===== config.mk =====
export PLATFORM = ihp-sg13g2
export DESIGN_NAME = enemy_formation_flat
export DESIGN_NICKNAME = d
export VERILOG_FILES = /design/src/rtl/enemy_pkg.sv /design/src/rtl/enemy_formation_if.sv /design/src/rtl/enemy_formation_next_alive_finder.sv /design/src/rtl/enemy_formation.sv /design/src/flat_wrapper.sv
export SDC_FILE = /design/constraint.sdc
export NUM_CORES = 1
export LEC_CHECK = 0
export BUFFER_PORTS_ARGS = -buffer_cell sg13g2_buf_4
export CAP_MARGIN = 10
export CORE_AREA = 25 25 240 243
export DETAILED_ROUTE_END_ITERATION = 6
export DIE_AREA = 0 0 265 268
export GPL_TIMING_DRIVEN = 0
export PLACE_DENSITY = 0.44
export RECOVER_POWER = 25
export SLEW_MARGIN = 25
export SYNTH_ARGS = -nofsm -noshare
export SYNTH_HDL_FRONTEND = slang
export SYNTH_SLANG_ARGS = --single-unit

===== constraint.sdc =====
create_clock -name clk -period 3 [get_ports clk]
set_input_delay 0.6 -clock clk [delete_from_list [all_inputs] [get_ports clk]]
set_output_delay 0.6 -clock clk [all_outputs]
set_load 0.02 [all_outputs]

===== src/rtl/enemy_pkg.sv =====
// Shared geometry defaults, FSM state type and cell-position helper for the
// invader formation controller.
package enemy_pkg;

    localparam int unsigned ROWS_DEF      = 2;
    localparam int unsigned COLS_DEF      = 9;
    localparam int unsigned X_MIN_DEF     = 8;
    localparam int unsigned X_MAX_DEF     = 60;
    localparam int unsigned Y_START_DEF   = 10;
    localparam int unsigned SPACING_X_DEF = 28;
    localparam int unsigned SPACING_Y_DEF = 25;
    localparam int unsigned SPRITE_W_DEF  = 20;
    localparam int unsigned SPRITE_H_DEF  = 20;
    localparam int unsigned Y_JUMP_DEF    = 20;
    localparam int unsigned Y_LIMIT_DEF   = 200;

    typedef enum logic [2:0] {
        IDLE,
        ERASE,
        MOVE,
        DRAW,
        CHECK,
        KILL
    } state_t;

    typedef struct packed {
        logic [31:0] dx;
        logic [31:0] dy;
    } cell_off_t;

    // Pixel offset of a row-major cell index from the formation anchor.
    function automatic cell_off_t cell_xy(input logic [31:0] idx,
                                          input logic [31:0] cols,
                                          input logic [31:0] sx,
                                          input logic [31:0] sy);
        cell_off_t o;
        o.dx = (idx % cols) * sx;
        o.dy = (idx / cols) * sy;
        return o;
    endfunction

endpackage


===== src/rtl/enemy_formation_if.sv =====
// Bullet-check and sprite-plotter handshake bundle of the formation controller.
interface enemy_formation_if #(
    parameter int unsigned X_W = 9,
    parameter int unsigned Y_W = 8
);
    logic           chk_req;
    logic [X_W-1:0] bullet_x;
    logic [Y_W-1:0] bullet_y;
    logic           chk_ack;
    logic           hit;
    logic           draw_req;
    logic [X_W-1:0] draw_x;
    logic [Y_W-1:0] draw_y;
    logic           draw_erase;
    logic           draw_done;

    modport master (
        output chk_req, bullet_x, bullet_y, draw_done,
        input  chk_ack, hit, draw_req, draw_x, draw_y, draw_erase
    );

    modport slave (
        input  chk_req, bullet_x, bullet_y, draw_done,
        output chk_ack, hit, draw_req, draw_x, draw_y, draw_erase
    );
endinterface


===== src/rtl/enemy_formation_next_alive_finder.sv =====
// Combinational priority encoder: lowest alive index at or above start.
module next_alive_finder
    import enemy_pkg::*;
#(
    parameter int unsigned N     = 18,
    parameter int unsigned IDX_W = 5
) (
    input  logic [N-1:0]   alive,
    input  logic [IDX_W:0] start,
    output logic [IDX_W-1:0] idx,
    output logic           none
);

    always_comb begin
        idx  = '0;
        none = 1'b1;
        // Descending walk so the lowest qualifying index is written last.
        for (int unsigned i = N; i > 0; i--) begin
            if (alive[i-1] && ((i - 1) >= 32'(start))) begin
                idx  = IDX_W'(i - 1);
                none = 1'b0;
            end
        end
    end

endmodule


===== src/rtl/enemy_formation.sv =====
// Invader grid controller: alive map, marching anchor, bullet hit scan, score,
// and erase/redraw sequencing towards the sprite plotter.
module enemy_formation
    import enemy_pkg::*;
#(
    parameter int unsigned ROWS      = ROWS_DEF,
    parameter int unsigned COLS      = COLS_DEF,
    parameter int unsigned X_W       = 9,
    parameter int unsigned Y_W       = 8,
    parameter int unsigned X_MIN     = X_MIN_DEF,
    parameter int unsigned X_MAX     = X_MAX_DEF,
    parameter int unsigned Y_START   = Y_START_DEF,
    parameter int unsigned SPACING_X = SPACING_X_DEF,
    parameter int unsigned SPACING_Y = SPACING_Y_DEF,
    parameter int unsigned SPRITE_W  = SPRITE_W_DEF,
    parameter int unsigned SPRITE_H  = SPRITE_H_DEF,
    parameter int unsigned Y_JUMP    = Y_JUMP_DEF,
    parameter int unsigned Y_LIMIT   = Y_LIMIT_DEF,
    parameter int unsigned STEP_DIV  = 3,
    parameter int unsigned SCORE_W   = 5
) (
    input  logic                            clk,
    input  logic                            reset,
    input  logic                            tick,
    enemy_formation_if.slave                bus,
    output logic                            busy,
    output logic [$clog2(ROWS*COLS+1)-1:0]  alive_count,
    output logic [SCORE_W-1:0]              score,
    output logic                            all_dead,
    output logic                            invaded
);

    localparam int unsigned N     = ROWS * COLS;
    localparam int unsigned IDX_W = (N > 1) ? $clog2(N) : 1;
    localparam int unsigned CNT_W = $clog2(N + 1);
    localparam int unsigned DIV_W = (STEP_DIV > 1) ? $clog2(STEP_DIV) : 1;
    localparam int unsigned YB_W  = Y_W + 2;

    state_t           state;
    logic [N-1:0]     alive;
    logic [X_W-1:0]   anchor_x;
    logic [Y_W-1:0]   anchor_y;
    logic             dir_left;
    logic [DIV_W-1:0] div_cnt;
    logic             tick_pending;
    logic [IDX_W:0]   scan_ptr;

    logic [IDX_W-1:0] fa_idx;
    logic             fa_none;

    next_alive_finder #(
        .N     (N),
        .IDX_W (IDX_W)
    ) u_finder (
        .alive (alive),
        .start (scan_ptr),
        .idx   (fa_idx),
        .none  (fa_none)
    );

    cell_off_t      off;
    logic [31:0]    cell_x_full;
    logic [31:0]    cell_y_full;
    logic [X_W-1:0] cell_x;
    logic [Y_W-1:0] cell_y;
    logic           cell_hit;

    always_comb begin
        off         = cell_xy(32'(fa_idx), COLS, SPACING_X, SPACING_Y);
        cell_x_full = 32'(anchor_x) + off.dx;
        cell_y_full = 32'(anchor_y) + off.dy;
        cell_x      = X_W'(cell_x_full);
        cell_y      = Y_W'(cell_y_full);
        cell_hit    = !fa_none
                   && (32'(bus.bullet_x) >= cell_x_full)
                   && (32'(bus.bullet_x) <= cell_x_full + SPRITE_W - 1)
                   && (32'(bus.bullet_y) >= cell_y_full)
                   && (32'(bus.bullet_y) <= cell_y_full + SPRITE_H - 1);
    end

    logic           at_edge;
    logic [X_W-1:0] next_x;
    logic [Y_W-1:0] next_y;
    logic           next_left;
    logic [YB_W-1:0] bottom;

    always_comb begin
        at_edge   = dir_left ? (anchor_x <= X_W'(X_MIN)) : (anchor_x >= X_W'(X_MAX));
        next_x    = anchor_x;
        next_y    = anchor_y;
        next_left = dir_left;
        if (at_edge) begin
            next_y    = anchor_y + Y_W'(Y_JUMP);
            next_left = !dir_left;
        end else if (dir_left) begin
            next_x = anchor_x - X_W'(1);
        end else begin
            next_x = anchor_x + X_W'(1);
        end
        // Widened so a formation near the bottom cannot wrap past the limit.
        bottom = YB_W'(next_y) + YB_W'((ROWS - 1) * SPACING_Y + SPRITE_H);
    end

    logic [CNT_W-1:0] live_n;

    always_comb begin
        live_n = '0;
        for (int unsigned i = 0; i < N; i++) begin
            live_n = live_n + CNT_W'(alive[i]);
        end
    end

    assign busy = (state != IDLE);

    always_ff @(posedge clk) begin
        if (reset) begin
            state          <= IDLE;
            alive          <= '1;
            anchor_x       <= X_W'(X_MIN);
            anchor_y       <= Y_W'(Y_START);
            dir_left       <= 1'b0;
            div_cnt        <= '0;
            tick_pending   <= 1'b0;
            scan_ptr       <= '0;
            bus.draw_req   <= 1'b0;
            bus.draw_x     <= '0;
            bus.draw_y     <= '0;
            bus.draw_erase <= 1'b0;
            bus.chk_ack    <= 1'b0;
            bus.hit        <= 1'b0;
            score          <= '0;
            alive_count    <= CNT_W'(N);
            all_dead       <= 1'b0;
            invaded        <= 1'b0;
        end else begin
            bus.chk_ack <= 1'b0;
            bus.hit     <= 1'b0;
            alive_count <= live_n;
            all_dead    <= (live_n == '0);

            case (state)
                IDLE: begin
                    scan_ptr <= '0;
                    if (bus.chk_req) begin
                        state <= CHECK;
                    end else if (tick_pending && !all_dead && !invaded) begin
                        tick_pending <= 1'b0;
                        if (div_cnt == DIV_W'(STEP_DIV - 1)) begin
                            div_cnt <= '0;
                            if (!fa_none) begin
                                state          <= ERASE;
                                bus.draw_req   <= 1'b1;
                                bus.draw_x     <= cell_x;
                                bus.draw_y     <= cell_y;
                                bus.draw_erase <= 1'b1;
                                scan_ptr       <= {1'b0, fa_idx} + (IDX_W+1)'(1);
                            end
                        end else begin
                            div_cnt <= div_cnt + DIV_W'(1);
                        end
                    end
                end

                // While a request is held, scan_ptr already points past it, so
                // the finder presents the following cell for the done cycle.
                ERASE, DRAW: begin
                    if (!bus.draw_req || bus.draw_done) begin
                        if (fa_none) begin
                            bus.draw_req <= 1'b0;
                            scan_ptr     <= '0;
                            state        <= (state == ERASE) ? MOVE : IDLE;
                        end else begin
                            bus.draw_req   <= 1'b1;
                            bus.draw_x     <= cell_x;
                            bus.draw_y     <= cell_y;
                            bus.draw_erase <= (state == ERASE);
                            scan_ptr       <= {1'b0, fa_idx} + (IDX_W+1)'(1);
                        end
                    end
                end

                MOVE: begin
                    anchor_x <= next_x;
                    anchor_y <= next_y;
                    dir_left <= next_left;
                    if (bottom >= YB_W'(Y_LIMIT)) invaded <= 1'b1;
                    scan_ptr <= '0;
                    state    <= DRAW;
                end

                CHECK: begin
                    if (fa_none) begin
                        bus.chk_ack <= 1'b1;
                        bus.hit     <= 1'b0;
                        scan_ptr    <= '0;
                        state       <= IDLE;
                    end else if (cell_hit) begin
                        alive[fa_idx]  <= 1'b0;
                        if (score != '1) score <= score + SCORE_W'(1);
                        bus.draw_req   <= 1'b1;
                        bus.draw_x     <= cell_x;
                        bus.draw_y     <= cell_y;
                        bus.draw_erase <= 1'b1;
                        state          <= KILL;
                    end else begin
                        scan_ptr <= {1'b0, fa_idx} + (IDX_W+1)'(1);
                    end
                end

                KILL: begin
                    if (bus.draw_done) begin
                        bus.draw_req <= 1'b0;
                        bus.chk_ack  <= 1'b1;
                        bus.hit      <= 1'b1;
                        scan_ptr     <= '0;
                        state        <= IDLE;
                    end
                end

                default: state <= IDLE;
            endcase

            if (tick) tick_pending <= 1'b1;
        end
    end

endmodule


===== src/flat_wrapper.sv =====
// flat-port wrapper written by rule: the top's interface ports become plain ports
module enemy_formation_flat import enemy_pkg::*;
#(
    parameter int unsigned ROWS      = ROWS_DEF,
    parameter int unsigned COLS      = COLS_DEF,
    parameter int unsigned X_W       = 9,
    parameter int unsigned Y_W       = 8,
    parameter int unsigned X_MIN     = X_MIN_DEF,
    parameter int unsigned X_MAX     = X_MAX_DEF,
    parameter int unsigned Y_START   = Y_START_DEF,
    parameter int unsigned SPACING_X = SPACING_X_DEF,
    parameter int unsigned SPACING_Y = SPACING_Y_DEF,
    parameter int unsigned SPRITE_W  = SPRITE_W_DEF,
    parameter int unsigned SPRITE_H  = SPRITE_H_DEF,
    parameter int unsigned Y_JUMP    = Y_JUMP_DEF,
    parameter int unsigned Y_LIMIT   = Y_LIMIT_DEF,
    parameter int unsigned STEP_DIV  = 3,
    parameter int unsigned SCORE_W   = 5
)
  (clk, reset, tick, busy, alive_count, score, all_dead, invaded, bus_chk_req, bus_bullet_x, bus_bullet_y, bus_draw_done, bus_chk_ack, bus_hit, bus_draw_req, bus_draw_x, bus_draw_y, bus_draw_erase);
  enemy_formation_if #(.X_W(X_W), .Y_W(Y_W)) bus_i ();
  input  logic clk;
  input  logic reset;
  input  logic tick;
  output logic busy;
  output logic [$clog2(ROWS*COLS+1)-1:0] alive_count;
  output logic [SCORE_W-1:0] score;
  output logic all_dead;
  output logic invaded;
  input wire logic [$bits(bus_i.chk_req)-1:0] bus_chk_req;
  input wire logic [$bits(bus_i.bullet_x)-1:0] bus_bullet_x;
  input wire logic [$bits(bus_i.bullet_y)-1:0] bus_bullet_y;
  input wire logic [$bits(bus_i.draw_done)-1:0] bus_draw_done;
  output wire logic [$bits(bus_i.chk_ack)-1:0] bus_chk_ack;
  output wire logic [$bits(bus_i.hit)-1:0] bus_hit;
  output wire logic [$bits(bus_i.draw_req)-1:0] bus_draw_req;
  output wire logic [$bits(bus_i.draw_x)-1:0] bus_draw_x;
  output wire logic [$bits(bus_i.draw_y)-1:0] bus_draw_y;
  output wire logic [$bits(bus_i.draw_erase)-1:0] bus_draw_erase;
  assign bus_i.chk_req = bus_chk_req;
  assign bus_i.bullet_x = bus_bullet_x;
  assign bus_i.bullet_y = bus_bullet_y;
  assign bus_i.draw_done = bus_draw_done;
  assign bus_chk_ack = bus_i.chk_ack;
  assign bus_hit = bus_i.hit;
  assign bus_draw_req = bus_i.draw_req;
  assign bus_draw_x = bus_i.draw_x;
  assign bus_draw_y = bus_i.draw_y;
  assign bus_draw_erase = bus_i.draw_erase;
  enemy_formation #(.ROWS(ROWS), .COLS(COLS), .X_W(X_W), .Y_W(Y_W), .X_MIN(X_MIN), .X_MAX(X_MAX), .Y_START(Y_START), .SPACING_X(SPACING_X), .SPACING_Y(SPACING_Y), .SPRITE_W(SPRITE_W), .SPRITE_H(SPRITE_H), .Y_JUMP(Y_JUMP), .Y_LIMIT(Y_LIMIT), .STEP_DIV(STEP_DIV), .SCORE_W(SCORE_W)) u_core (.clk(clk), .reset(reset), .tick(tick), .bus(bus_i), .busy(busy), .alive_count(alive_count), .score(score), .all_dead(all_dead), .invaded(invaded));
endmodule

# [Word-level counts from Yosys, hierarchy flattened]
# Cells that the tools add are included.
[op_classes] n_addsub=30 mul=2 div_mod_pow=2 n_lt_le_gt_ge=27 n_eq_ne=23 muxes=98 bitwise_logic=6 reduce_logical=53
[op_table] cell="$mux W5" count=18
[op_table] cell="$add A5 B1 Y5" count=16
[op_table] cell="$mux W9" count=8
[op_table] cell="$add A32 B5 Y32 const B" count=2
[op_table] cell="$mux W8" count=8
[op_table] cell="$sub A32 B1 Y32 const B" count=2
[op_table] cell="$ge A4 B6 Y1 const A" count=8
[op_table] cell="$mux W6" count=8
[op_table] cell="$mux W1" count=37
[op_table] cell="$add A8 B32 Y32" count=1
[op_table] cell="$add A9 B32 Y32" count=1
[op_table] cell="$div A5 B4 Y32 const B" count=1
[op_table] cell="$ge A8 B32 Y1" count=1
[op_table] cell="$ge A9 B32 Y1" count=1
[op_table] cell="$le A8 B32 Y1" count=1
[op_table] cell="$le A9 B32 Y1" count=1
[op_table] cell="$mod A5 B4 Y32 const B" count=1
[op_table] cell="$mul A32 B3 Y30 const B" count=1
[op_table] cell="$mul A32 B5 Y32 const B" count=1
[op_table] cell="$pmux W6 S5" count=1
[op_table] cell="$mux W3" count=9
[op_table] cell="$pmux W9 S3" count=1
[op_table] cell="$logic_and A1 B1 Y1" count=25
[op_table] cell="$ge A3 B6 Y1 const A" count=4
[op_table] cell="other kinds (50)" count=84
[word_totals] reg_bits=81 input_bits=22 out_inout_bits=34 wordCells=259

# [Longest topological paths before layout]
# Gate-level depths: netlist of run 1.
[depth] depth_word=32 ltp_mapped=27 ltp_nobuf=17

# [Cells and area by module]
# From an unflattened synthesis of run 1, not the netlist that was laid out.
[hier_totals] hier_cells=1086 area_unflattened_um2=14151.3
[modules_own_cells] module="enemy_formation" n_inst=1 cells_per_inst=973 area_per_inst_um2=13008.4 seq_area_each_um2=3870.1
[modules_own_cells] module="next_alive_finder" n_inst=1 cells_per_inst=113 area_per_inst_um2=1143.0 seq_area_each_um2=0.0

# [Worst setup path before layout of run 1]
# No wires, ideal clock.
[synth_path] kind="register to register" startpoint="register u_core.scan_ptr[4]" endpoint="register u_core.scan_ptr[1]" setup_ns=0.119 t_arrival_ns=3.015 required_ns=2.881 setup_slack_ns=-0.134 stages_incl_launch_ff=25 n_path_buf=7 period_less_slack_ns=3.134 cell_sequence="dfrbpq_1 -> buf_16 -> or2_1 -> buf_4 -> a221oi_1 -> nor2_2 -> a221oi_1 -> buf_4 -> nand3_1 -> and4_1 -> or4_1 -> buf_2 -> and4_1 -> buf_1 -> or3_1 -> and2_1 -> a221oi_1 -> o21ai_1 -> a221oi_1 -> nand4_1 -> and3_1 -> buf_4 -> a21o_1 -> buf_4 -> a21o_1"
[synth_between] elab_chain_cells=31 word_cells_on_any_way=102 cone_classes="7 x add/sub; 2 x mul; 2 x div; 22 x order compare; 1 x eq/ne; 44 x mux; 24 x reduce/logical"
[synth_lines] element="start: declaration" line="enemy_formation.sv:46" rtl="logic [IDX_W:0] scan_ptr;"
[synth_lines] element="start signal: assignment" line="enemy_formation.sv:156" rtl="scan_ptr <= {1'b0, fa_idx} + (IDX_W+1)'(1);"
[synth_lines] element="start signal: assignment" line="enemy_formation.sv:177" rtl="scan_ptr <= {1'b0, fa_idx} + (IDX_W+1)'(1);"
[synth_lines] element="start signal: assignment" line="enemy_formation.sv:206" rtl="scan_ptr <= {1'b0, fa_idx} + (IDX_W+1)'(1);"
[synth_lines] element="$ge A5 B6 Y1" line="enemy_formation_next_alive_finder.sv:19" rtl="if (alive[i-1] && ((i - 1) >= 32'(start))) begin"
[synth_lines] element="$logic_and A1 B1 Y1" line="enemy_formation_next_alive_finder.sv:19"
[synth_lines] element="$mux W5 (18 in a row)" line="enemy_formation_next_alive_finder.sv:19"
[synth_lines] element="$mod A5 B4 Y32" line="enemy_pkg.sv:37" rtl="o.dx = (idx % cols) * sx;"
[synth_lines] element="$mul A32 B3 Y30" line="enemy_pkg.sv:37"
[synth_lines] element="$add A9 B32 Y32" line="enemy_formation.sv:70" rtl="cell_x_full = 32'(anchor_x) + off.dx;"
[synth_lines] element="$add A32 B5 Y32" line="enemy_formation.sv:76" rtl="&& (32'(bus.bullet_x) <= cell_x_full + SPRITE_W - 1)"
[synth_lines] element="$sub A32 B1 Y32" line="enemy_formation.sv:76"
[synth_lines] element="$le A9 B32 Y1" line="enemy_formation.sv:76"
[synth_lines] element="$logic_and A1 B1 Y1" line="enemy_formation.sv:76"
[synth_lines] element="$logic_and A1 B1 Y1" line="enemy_formation.sv:77" rtl="&& (32'(bus.bullet_y) >= cell_y_full)"
[synth_lines] element="$logic_and A1 B1 Y1" line="enemy_formation.sv:78" rtl="&& (32'(bus.bullet_y) <= cell_y_full + SPRITE_H - 1);"
[synth_lines] element="$ne A3 B2 Y1 (no source line)"
[synth_lines] element="$reduce_and A4 Y1 (no source line)"
# Several ways; a longest one is shown, not always the timed one. The select of a mux whose other input is x is not followed.
# A chain may end at the register's enable or synchronous reset.

# [Final worst setup path of run 1]
[layout_path] startpoint="register u_core.scan_ptr[1]" endpoint="register u_core.alive[16]"
[layout_between] elab_chain_cells=30 word_cells_on_any_way=100 cone_classes="6 x add/sub; 2 x mul; 2 x div; 24 x order compare; 38 x mux; 3 x bitwise; 25 x reduce/logical"
[layout_lines] element="$ge A5 B6 Y1" line="enemy_formation_next_alive_finder.sv:19"
[layout_lines] element="$logic_and A1 B1 Y1" line="enemy_formation_next_alive_finder.sv:19"
[layout_lines] element="$mux W5 (18 in a row)" line="enemy_formation_next_alive_finder.sv:19"
[layout_lines] element="$mod A5 B4 Y32" line="enemy_pkg.sv:37"
[layout_lines] element="$mul A32 B3 Y30" line="enemy_pkg.sv:37"
[layout_lines] element="$add A9 B32 Y32" line="enemy_formation.sv:70"
[layout_lines] element="$add A32 B5 Y32" line="enemy_formation.sv:76"
[layout_lines] element="$sub A32 B1 Y32" line="enemy_formation.sv:76"
[layout_lines] element="$le A9 B32 Y1" line="enemy_formation.sv:76"
[layout_lines] element="$logic_and A1 B1 Y1" line="enemy_formation.sv:76"
[layout_lines] element="$logic_and A1 B1 Y1" line="enemy_formation.sv:77"
[layout_lines] element="$logic_and A1 B1 Y1" line="enemy_formation.sv:78"
[layout_lines] element="$reduce_and A3 Y1 (no source line)"
[layout_lines] element="end signal: assignment" line="enemy_formation.sv:118" rtl="alive <= '1;"
[layout_lines] element="end signal: indexed assignment" line="enemy_formation.sv:198" rtl="alive[fa_idx] <= 1'b0;"
[layout_lines] element="end: declaration" line="enemy_formation.sv:40" rtl="logic [N-1:0] alive;"
# Several ways; a longest one is shown, not always the timed one.

==> flow_summary.toml, run 1 <==
[status]
status = "finished with violations"
violations = "max-fanout violations, negative setup slack"

[critical_path]
critPathArrivalTime_ns = 4.01
max_stage_delay_ns = 0.21
cp_slowest_cell = "dfrbpq_2"
cp_common_cell = "buf_2"
path_class = "reg2reg"
cp-end-kind = "flip-flop"
crit_buf_inv = 14
cp_max_fo = 8
start_kind = "flip-flop"
required_ns = 3.20
crit_family = "buffers and inverters"

[power_and_ir_drop]
peakVddDrop_mv = 3.593
power_density_nw_per_um2 = 238.8
p_leak_nw = 1866

[global_route]
grt_usage_pct = 7.332
grt_pass1_vias = 8338
grt_pass1_wl_microns = 59340
grt_max_degree = 17
globalRoute.totalOverflow = 0
antenna_found_initial = 0

[clocking]
clkTransAtPathRegs_ns = 0.03
cts_tree = "done"
hold_buffers = 0
numCtsBuffers = 17
clk_path_buf_depth = 2
numClockSinks = 78
clk_latency_ns = 0.32
htree_levels = 4
clockRootBuffer = "buf_8"

[die]
initial_core_util_pct = 29.50
core_sq_um = 46230
io_pins = 56
num_rows = 57
die-area_sq_um = 71020
die_x_microns = 265
die_h_microns = 268
taps = 0

[place]
dpl.hpwl_microns = 30890
io_buffers = 52
gp_congestion = 0.4904
place_inst = 1239
post-place-ws_ns = -1.674

[layout]
mostFrequentLayoutCells = "buf_1, nor2_1, o21ai_1, a21oi_1, tiehi"
multi_input_area_sq_um = 8598
regArea_sq_um = 3830
final_cells = 1372
layout-drive-gt1-share_pct = 14.50
insertedDiodeCount = 0
syn_to_final_growth_pct = 30.35
num-fill-cells = 3098
final_common_cell = "buf_1"
final_nets = 1382

[sta]
relSlewSlack_pct = 80.60
fin_skew_ns = 0.01899
finalCritPeriodShare_pct = 127.2
final-max-slew-violation-count = 0
fmax_mhz = 262.0
worst_pin_slew_ns = 0.4865
drv_fanout = 1
final.min_clock_period_ns = 3.817
setup_viol = 48
hold_violations = 0
worst_slack_ns = -0.8170
rsz0062_at_grt = "yes"

[flow_run]
maxCapViolCount = 0

[routing]
dr_wl_metal4_microns = 1037
firstDrtPassIters = 4
finalWirelength_microns = 39470
drt-vias-per-instance = 6.112
drt_iter0_markers = 447
metal2_length_microns = 20460
vias = 8385
metal3_length_microns = 17970
drc = 0
detail-route-antenna-nets = 0
wl_per_cell_microns = 28.77

[yosys]
ys_seq_area_share_pct = 28.02
ys_warn_count = 1
synth_area_sq_um = 13640
yosys_register_bits = 78
netlist_instances = 1063
ys_types = 37
synth.avg_cell_area_sq_um = 12.83

[worst_hold_path]
hold_path_class = "reg2reg"
[synthesized netlist by cell type (all sizes together)]
cell type    n  share of area [%]
nand3b       9               0.84
a21o        49                4.6
nand4       30                2.4
inv         50                2.0
or4          7               0.75
a221oi      39                4.2
nor3        49                3.4
nor4        18                1.4
nor2b       26                1.7
dfrbpq      78                 28
or3         10               0.93
xnor2       55                5.9
buf        104                8.4
and3        16                1.5
nand2b      13               0.86
nand2       78                4.2
and2        20                1.3
tiehi        1              0.053
nand3       51                3.4
a22oi       17                1.4
nor2       119                6.5
xor2         4               0.43
o21ai       99                6.6
mux2         7               0.93
and4        16                1.7
or2         12               0.80
a21oi       86                5.9
[sequential cells by signal, summed over array words and instances, names as in the netlist, 2 cells and up]
register / flops
u_core.alive: 18
u_core.alive_count: 5
u_core.anchor_x: 9
u_core.anchor_y: 6
u_core.bus.draw_x: 9
u_core.bus.draw_y: 8
u_core.div_cnt: 2
u_core.scan_ptr: 5
u_core.score: 5
u_core.state: 3
[per-stage QoR]
stage          utilization (%)  setup TNS [ns]  total power [mW]  hold slack (ns)  instance area, sq um
2_1_floorplan                -         -0.7181             2.365           0.2818                 14400
3_3_place_gp             32.78          -39.72             2.754           0.2902                 15150
3_5_place_dp             33.52          -67.79             2.791           0.2920                 15500
4_1_cts                  37.45          -33.24             4.218           0.3011                 17310
5_1_grt                  38.45          -47.26             4.463           0.3170                 17780
6_report                 38.45          -34.33             4.245           0.2901                 17780
[path summary, 6_finish.rpt]
kind                         from  cells past startpoint  slack, ns                   end
max            u_core.scan_ptr[1]                     31      -0.82      u_core.alive[16]
min reg2reg  u_core.bus.draw_x[3]                      2       0.29  u_core.bus.draw_x[3]
min          u_core.bus.draw_x[3]                      2       0.29  u_core.bus.draw_x[3]
max reg2reg    u_core.scan_ptr[1]                     31      -0.82      u_core.alive[16]
[layer usage]
metal   global-route usage (%)  share of wire, %
Metal2                   17.55                52
Metal3                   12.18                46
Metal4                 0.07836               2.6
Metal5                       0                 0
[power breakdown]
group | switching (mW) | internal (mW)
sequential | 0.0340 | 1.48
clock | 0.418 | 0.846
combinational | 0.846 | 0.617
[final cells by class]
| cell class | instances | area share [%] |
|---|---|---|
| multi-input combinational | 830 | 48.37 |
| sequential | 78 | 21.55 |
| timing repair buffer | 211 | 13.90 |
| buffer | 94 | 6.676 |
| clock buffer | 29 | 4.706 |
| tie | 78 | 3.185 |
| inverter | 50 | 1.551 |
| clock inverter | 2 | 0.06124 |
[cell families after synthesis]
group           synth area share, %
xor+xnor                      6.280
mux                          0.9314
simple gates                  31.77
compound gates                22.53
flops                         28.02
other cells                 0.05322
buf+inv                       10.40
[tightest hold or removal path: stages, from the launching register on]
cell,delay (ns)
dfrbpq_1,0.17
a21oi_1,0.04
nor3_1,0.04
[timing repair]
action                     4_1_cts  5_1_grt
setup buffers                   74       40
pin swaps                       42       53
setup endpoints to repair       49       50
gates resized for setup         74       42
No activity file was read; power rests on OpenSTA's default activity.
==> run 2: changes to the inputs <==
--- a/config.mk
+++ b/config.mk
@@ -7,13 +7,15 @@
 export LEC_CHECK = 0
 export BUFFER_PORTS_ARGS = -buffer_cell sg13g2_buf_4
 export CAP_MARGIN = 10
-export CORE_AREA = 25 25 240 243
+export CORE_AREA = 25 25 244 247
 export DETAILED_ROUTE_END_ITERATION = 6
-export DIE_AREA = 0 0 265 268
+export DIE_AREA = 0 0 269 272
 export GPL_TIMING_DRIVEN = 0
 export PLACE_DENSITY = 0.44
 export RECOVER_POWER = 25
+export SETUP_SLACK_MARGIN = 0.15
 export SLEW_MARGIN = 25
 export SYNTH_ARGS = -nofsm -noshare
 export SYNTH_HDL_FRONTEND = slang
+export SYNTH_HIERARCHICAL = 1
 export SYNTH_SLANG_ARGS = --single-unit
==> flow_summary.toml, run 2 <==
[status]
status = "finished with violations"
violations = "max-fanout violations, negative setup slack"

[layout]
insertedDiodeCount = 0
mostFrequentLayoutCells = "buf_1, nor2_1, tiehi, o21ai_1, nand2_1"
top_register = "u_core/alive"
syn_to_final_growth_pct = 36.12
final_nets = 1519
layout-drive-gt1-share_pct = 14.72
largest_reg_flops = 18
reg.largest.list = "u_core/alive: 18 flops, u_core/anchor_x: 9 flops, u_core/bus.draw_x: 9 flops"
final_common_cell = "buf_1"

[power_and_ir_drop]
comb_power_share_pct = 44.0
clockPowerShare_pct = 25.4
switching_power_mw = 1.417
pwr-share-seq_pct = 30.6
power_density_nw_per_um2 = 257.5
peakVddDrop_mv = 7.201
p_int_mw = 3.541
swShare_pct = 28.56
p_leak_nw = 1899

[sta]
setup_viol = 52
worst_pin_slew_ns = 0.4313
drv_fanout = 1
final.min_clock_period_ns = 4.457
worst_slack_ns = -1.457
rsz0062_at_grt = "yes"
setup-tns-final_ns = -68.43
holdWs_ns = 0.3131
fmax_mhz = 224.4
finalCritPeriodShare_pct = 148.6
fin_skew_ns = 0.009354
relSlewSlack_pct = 82.80
final-max-slew-violation-count = 0
hold_violations = 0

[global_route]
grt_pass1_vias = 8926
grt_usage_pct = 7.233
globalRoute.totalOverflow = 0
grt_pass1_wl_microns = 61330
grt_max_degree = 17
antenna_found_initial = 0

[die]
core_sq_um = 47880
die_x_microns = 269
initial_core_util_pct = 29.56
taps = 0
die-area_sq_um = 73170
io_pins = 56
num_rows = 58
die_h_microns = 272

[clocking]
numClockSinks = 79
clk_path_buf_depth = 2
clk_latency_ns = 0.31
hold_buffers = 0
clockRootBuffer = "buf_8"
clkTransAtPathRegs_ns = 0.03
htree_levels = 4
cts_tree = "done"
numCtsBuffers = 17

[yosys]
synth.top_cell.area_share_pct = 27.35
ys.flop_type = "dfrbpq_1"
synth_comb_area_leader = "simple AND/OR/NAND/NOR gates"
yosysMostFrequentCell = "nor2_1"
yosys_register_bits = 79
synth_area_sq_um = 14150
synth_compound_area_share_pct = 18.75
synth_commonest_cells = "nor2_1, nand2_1, dfrbpq_1"
synthMuxAreaShare_pct = 4.359
synth_area_leaders = "dfrbpq_1, xnor2_1, nor2_1"
ys_warn_count = 5
synth_top_cell_by_area = "dfrbpq_1"
ys_seq_area_share_pct = 27.35
netlist_instances = 1086
synth.avg_cell_area_sq_um = 13.03
synth_xor_xnor_area_share_pct = 7.590
yosys.area_share.simple_pct = 31.68
ys_types = 39

[worst_hold_path]
holdCritStartpoint = "u_core/tick_pending"
whs_path_depth = 2
hold_path_class = "reg2reg"
whs_endpoint = "u_core/tick_pending"

[critical_path]
required_ns = 3.19
cp-end-kind = "flip-flop"
crit_buf_inv = 22
critPathArrivalTime_ns = 4.65
cp_common_cell = "buf_1"
crit_family = "buffers and inverters"
cp_slowest_cell = "dfrbpq_2"
max_stage_delay_ns = 0.22
ff2ff_path_depth = 40
cp_max_fo = 8
path_class = "reg2reg"
reg2reg_to = "u_core/score[1]"
path_depth = 40
start_kind = "flip-flop"
rr_startpoint = "u_core/scan_ptr[1]"
rrSetupSlack_ns = -1.46

[routing]
drt-vias-per-instance = 5.904
vias = 8903
drt_iter0_markers = 463
firstDrtPassIters = 5
finalWirelength_microns = 40300
detail-route-antenna-nets = 0
drc = 0
wl_per_cell_microns = 26.72

[place]
io_buffers = 49
gp_congestion = 0.4845
post-place-ws_ns = -2.528
dpl.hpwl_microns = 30070

[flow_run]
maxCapViolCount = 0
-- run 2: cell families after synthesis --
family                    count (synthesis)
muxes                                    34
xor gates and xnor gates                 74
AOI/OAI and AO/OA                       250
other                                     1
and+or+nand+nor                         494
buffers and inverters                   154
DFF                                      79
-- run 2: final cells by class --
cell class              instances  area (sq um)
fillers                      3125         28620
multi-input cells             852          8987
flip-flops and latches         79          3883
repair buffers                314          3435
plain buffers                  93          1207
clock buffers                  29         836.4
tie cells                      79         573.4
inverters                      61         337.5
clock inverters                 1         5.443
-- run 2: repair_timing --
| item | in CTS | in global routing |
|---|---|---|
| setup buffers | 170 | 40 |
| hold endpoints to repair | 0 | 0 |
| pin swaps | 79 | 45 |
| endpoints found under the setup margin | 49 | 56 |
| resized for setup | 109 | 56 |
-- run 2: metrics by stage --
step	std cells	util, %	cell area, sq um	power (mW)
6_report	1508	40.23	19260	4.960
3_5_place_dp	1268	33.10	15850	3.016
4_1_cts	1468	38.78	18570	4.707
5_1_grt	1508	40.23	19260	5.212
2_1_floorplan	1164	-	14740	2.576
3_3_place_gp	1213	32.27	15450	2.957
-- run 2: worst max path at each step --
| stage | startpoint | slack (ns) | end |
|---|---|---|---|
| final | u_core/scan_ptr[1] | -1.46 | u_core/score[1] |
| after global routing | u_core/scan_ptr[1] | -1.77 | u_core/bus.draw_erase |
| after CTS | u_core/scan_ptr[0] | -1.32 | u_core/bus.draw_erase |
| after detailed placement | u_core/scan_ptr[0] | -2.53 | u_core/bus.draw_y[7] |
| after global placement | u_core/scan_ptr[1] | -1.48 | u_core/bus.draw_y[1] |
| after floorplan | u_core/scan_ptr[1] | -0.30 | u_core/bus.draw_y[5] |
-- run 2: metal layers --
metal   up-vias  wire, microns  track usage (%)
Metal5        -              1                0
Metal4        2           1778           0.5699
Metal3      280          17280            11.22
Metal2     4029          21230            17.94
Metal1     4592              -                -
-- run 2: power groups by stage --
stage          clock [mW]  sequential [mW]  combinational, mW
6_report             1.26             1.52               2.18
5_1_grt              1.34             1.53               2.34
4_1_cts              1.30             1.52               1.89
3_5_place_dp            0             1.54               1.48
3_3_place_gp            0             1.54               1.42
2_1_floorplan           0             1.55               1.03
-- run 2: worst register-to-register path, delay by kind of cell, from the launching register on --
family,cells,stage delay (ns)
flip-flops,1,0.22
buffers and inverters,22,1.71
multiplexers,1,0.16
AO/OA/AOI/OAI,8,1.14
AND/OR/NAND/NOR,9,1.11
==> run 3: changes to the inputs <==
--- a/config.mk
+++ b/config.mk
@@ -11,7 +11,6 @@
 export DETAILED_ROUTE_END_ITERATION = 6
 export DIE_AREA = 0 0 269 272
 export GPL_TIMING_DRIVEN = 0
-export PLACE_DENSITY = 0.44
 export RECOVER_POWER = 25
 export SETUP_SLACK_MARGIN = 0.15
 export SLEW_MARGIN = 25
==> flow_summary.toml, run 3 (synthesis gave the netlist of run 2 again) <==
[clocking]
cts_tree = "done"
hold_buffers = 0
clk_latency_ns = 0.30
numClockSinks = 79
clk_path_buf_depth = 2
numCtsBuffers = 17
clkTransAtPathRegs_ns = 0.03
htree_levels = 4
clockRootBuffer = "buf_8"

[power_and_ir_drop]
power_density_nw_per_um2 = 254.6
p_leak_nw = 1947
peakVddDrop_mv = 6.699

[die]
die_x_microns = 269
num_rows = 58
core_sq_um = 47880
die-area_sq_um = 73170
initial_core_util_pct = 29.56
die_h_microns = 272
io_pins = 56
taps = 0

[global_route]
antenna_found_initial = 0
globalRoute.totalOverflow = 0
grt_pass1_wl_microns = 57620
grt_pass1_vias = 8623
grt_max_degree = 17
grt_usage_pct = 6.670

[layout]
syn_to_final_growth_pct = 31.73
final_common_cell = "buf_1"
top_register = "u_core/alive"
final_util_pct = 38.94
largest_reg_flops = 18
num-fill-cells = 3033
final_nets = 1488
reg.largest.list = "u_core/alive: 18 flops, u_core/anchor_x: 9 flops, u_core/bus.draw_x: 9 flops"
layout-drive-gt1-share_pct = 14.33
insertedDiodeCount = 0
mostFrequentLayoutCells = "buf_1, nor2_1, tiehi, o21ai_1, dfrbpq_1"
multi_input_area_sq_um = 8952
final_cells = 1479
regArea_sq_um = 3877

[critical_path]
max_stage_delay_ns = 0.21
cp_max_fo = 8
cp_slowest_cell = "dfrbpq_2"
required_ns = 3.18
start_kind = "flip-flop"
path_class = "reg2reg"
critPathArrivalTime_ns = 4.78
cp_common_cell = "buf_1"
cp-end-kind = "flip-flop"

[status]
status = "finished with violations"
violations = "max-fanout violations, negative setup slack"

[sta]
fmax_mhz = 217.4
setup_viol = 52
final.min_clock_period_ns = 4.600
fin_skew_ns = 0.006534
drv_fanout = 1
hold_violations = 0
final-max-slew-violation-count = 0
relSlewSlack_pct = 80.69
worst_slack_ns = -1.600
finalCritPeriodShare_pct = 153.3
rsz0062_at_grt = "yes"
worst_pin_slew_ns = 0.4842

[flow_run]
maxCapViolCount = 0

[place]
place_inst = 1268
io_buffers = 49
dpl.hpwl_microns = 27330
gp_congestion = 0.4859

[routing]
wl_per_cell_microns = 25.61
drt-vias-per-instance = 6.164
drc = 0
vias = 9117
detail-route-antenna-nets = 0
firstDrtPassIters = 5
finalWirelength_microns = 37870
drt_iter0_markers = 835

[worst_hold_path]
hold_path_class = "reg2reg"
run 3: changes by cell type in the layout (fill, tap and decap cells not counted), moves of 2 or more:
| cell | previous run | this run |
|---|---|---|
| nor4_1 | 14 | 17 |
| buf_1 | 278 | 252 |
| nor4_2 | 7 | 4 |
| buf_2 | 46 | 53 |
| dfrbpq_1 | 72 | 75 |
| mux2_1 | 31 | 33 |
| mux2_2 | 3 | 1 |
| inv_1 | 59 | 57 |
| buf_16 | 38 | 28 |
| dfrbpq_2 | 7 | 4 |
run 3: stage by stage:
step | TNS, ns | instance area (sq um) | setup WS (ns) | power, mW | hold WS [ns]
2_1_floorplan | -9.529 | 14740 | -0.3039 | 2.576 | 0.2818
3_3_place_gp | -51.24 | 15450 | -1.265 | 2.890 | 0.2950
3_5_place_dp | -86.98 | 15850 | -2.314 | 2.971 | 0.2976
4_1_cts | -50.70 | 18460 | -1.155 | 4.626 | 0.3043
5_1_grt | -86.98 | 18640 | -1.869 | 4.952 | 0.3300
6_report | -73.77 | 18640 | -1.600 | 4.747 | 0.2993
run 3: report_power, final:
| group | total [mW] | internal (mW) | switching (mW) |
|---|---|---|---|
| clock | 1.25 | 0.852 | 0.399 |
| combinational | 1.97 | 1.06 | 0.914 |
| sequential | 1.52 | 1.49 | 0.0342 |
run 3: critical path: cells and delay by family (launching register included):
family / cells / cell delay, ns
mux: 1 / 0.16
flops: 1 / 0.21
compound gates: 5 / 0.63
buf+inv: 39 / 2.90
simple gates: 7 / 0.55
run 3: metal layers:
layer / wire length (microns) / GRT usage [%] / share of wire (%)
Metal5: 53 / 0 / 0.14
Metal4: 2684 / 0.4096 / 7.1
Metal3: 16240 / 10.53 / 43
Metal2: 18890 / 16.42 / 50
run 3: worst paths after layout:
path,cells after the start,slack (ns),start,end
worst min-delay path,2,0.30,u_core/tick_pending,u_core/tick_pending
worst max-delay path,52,-1.60,u_core/scan_ptr[0],u_core/bus.draw_x[5]
worst min register to register,2,0.30,u_core/tick_pending,u_core/tick_pending
worst max register to register,52,-1.60,u_core/scan_ptr[0],u_core/bus.draw_x[5]
run 3: layout make-up:
type	instances	share of cell area [%]
Multi-Input combinational cell	852	48.02
Sequential cell	79	20.80
Timing Repair Buffer	283	15.38
Buffer	93	6.287
Clock buffer	31	4.564
Tie cell	79	3.075
Inverter	61	1.849
Clock inverter	1	0.02920
run 3: timing repair:
action                                  4_1_cts  5_1_grt
resized for setup                            98       30
endpoints found under the setup margin       49       52
setup buffers                               162       17
pin swaps                                    63       19
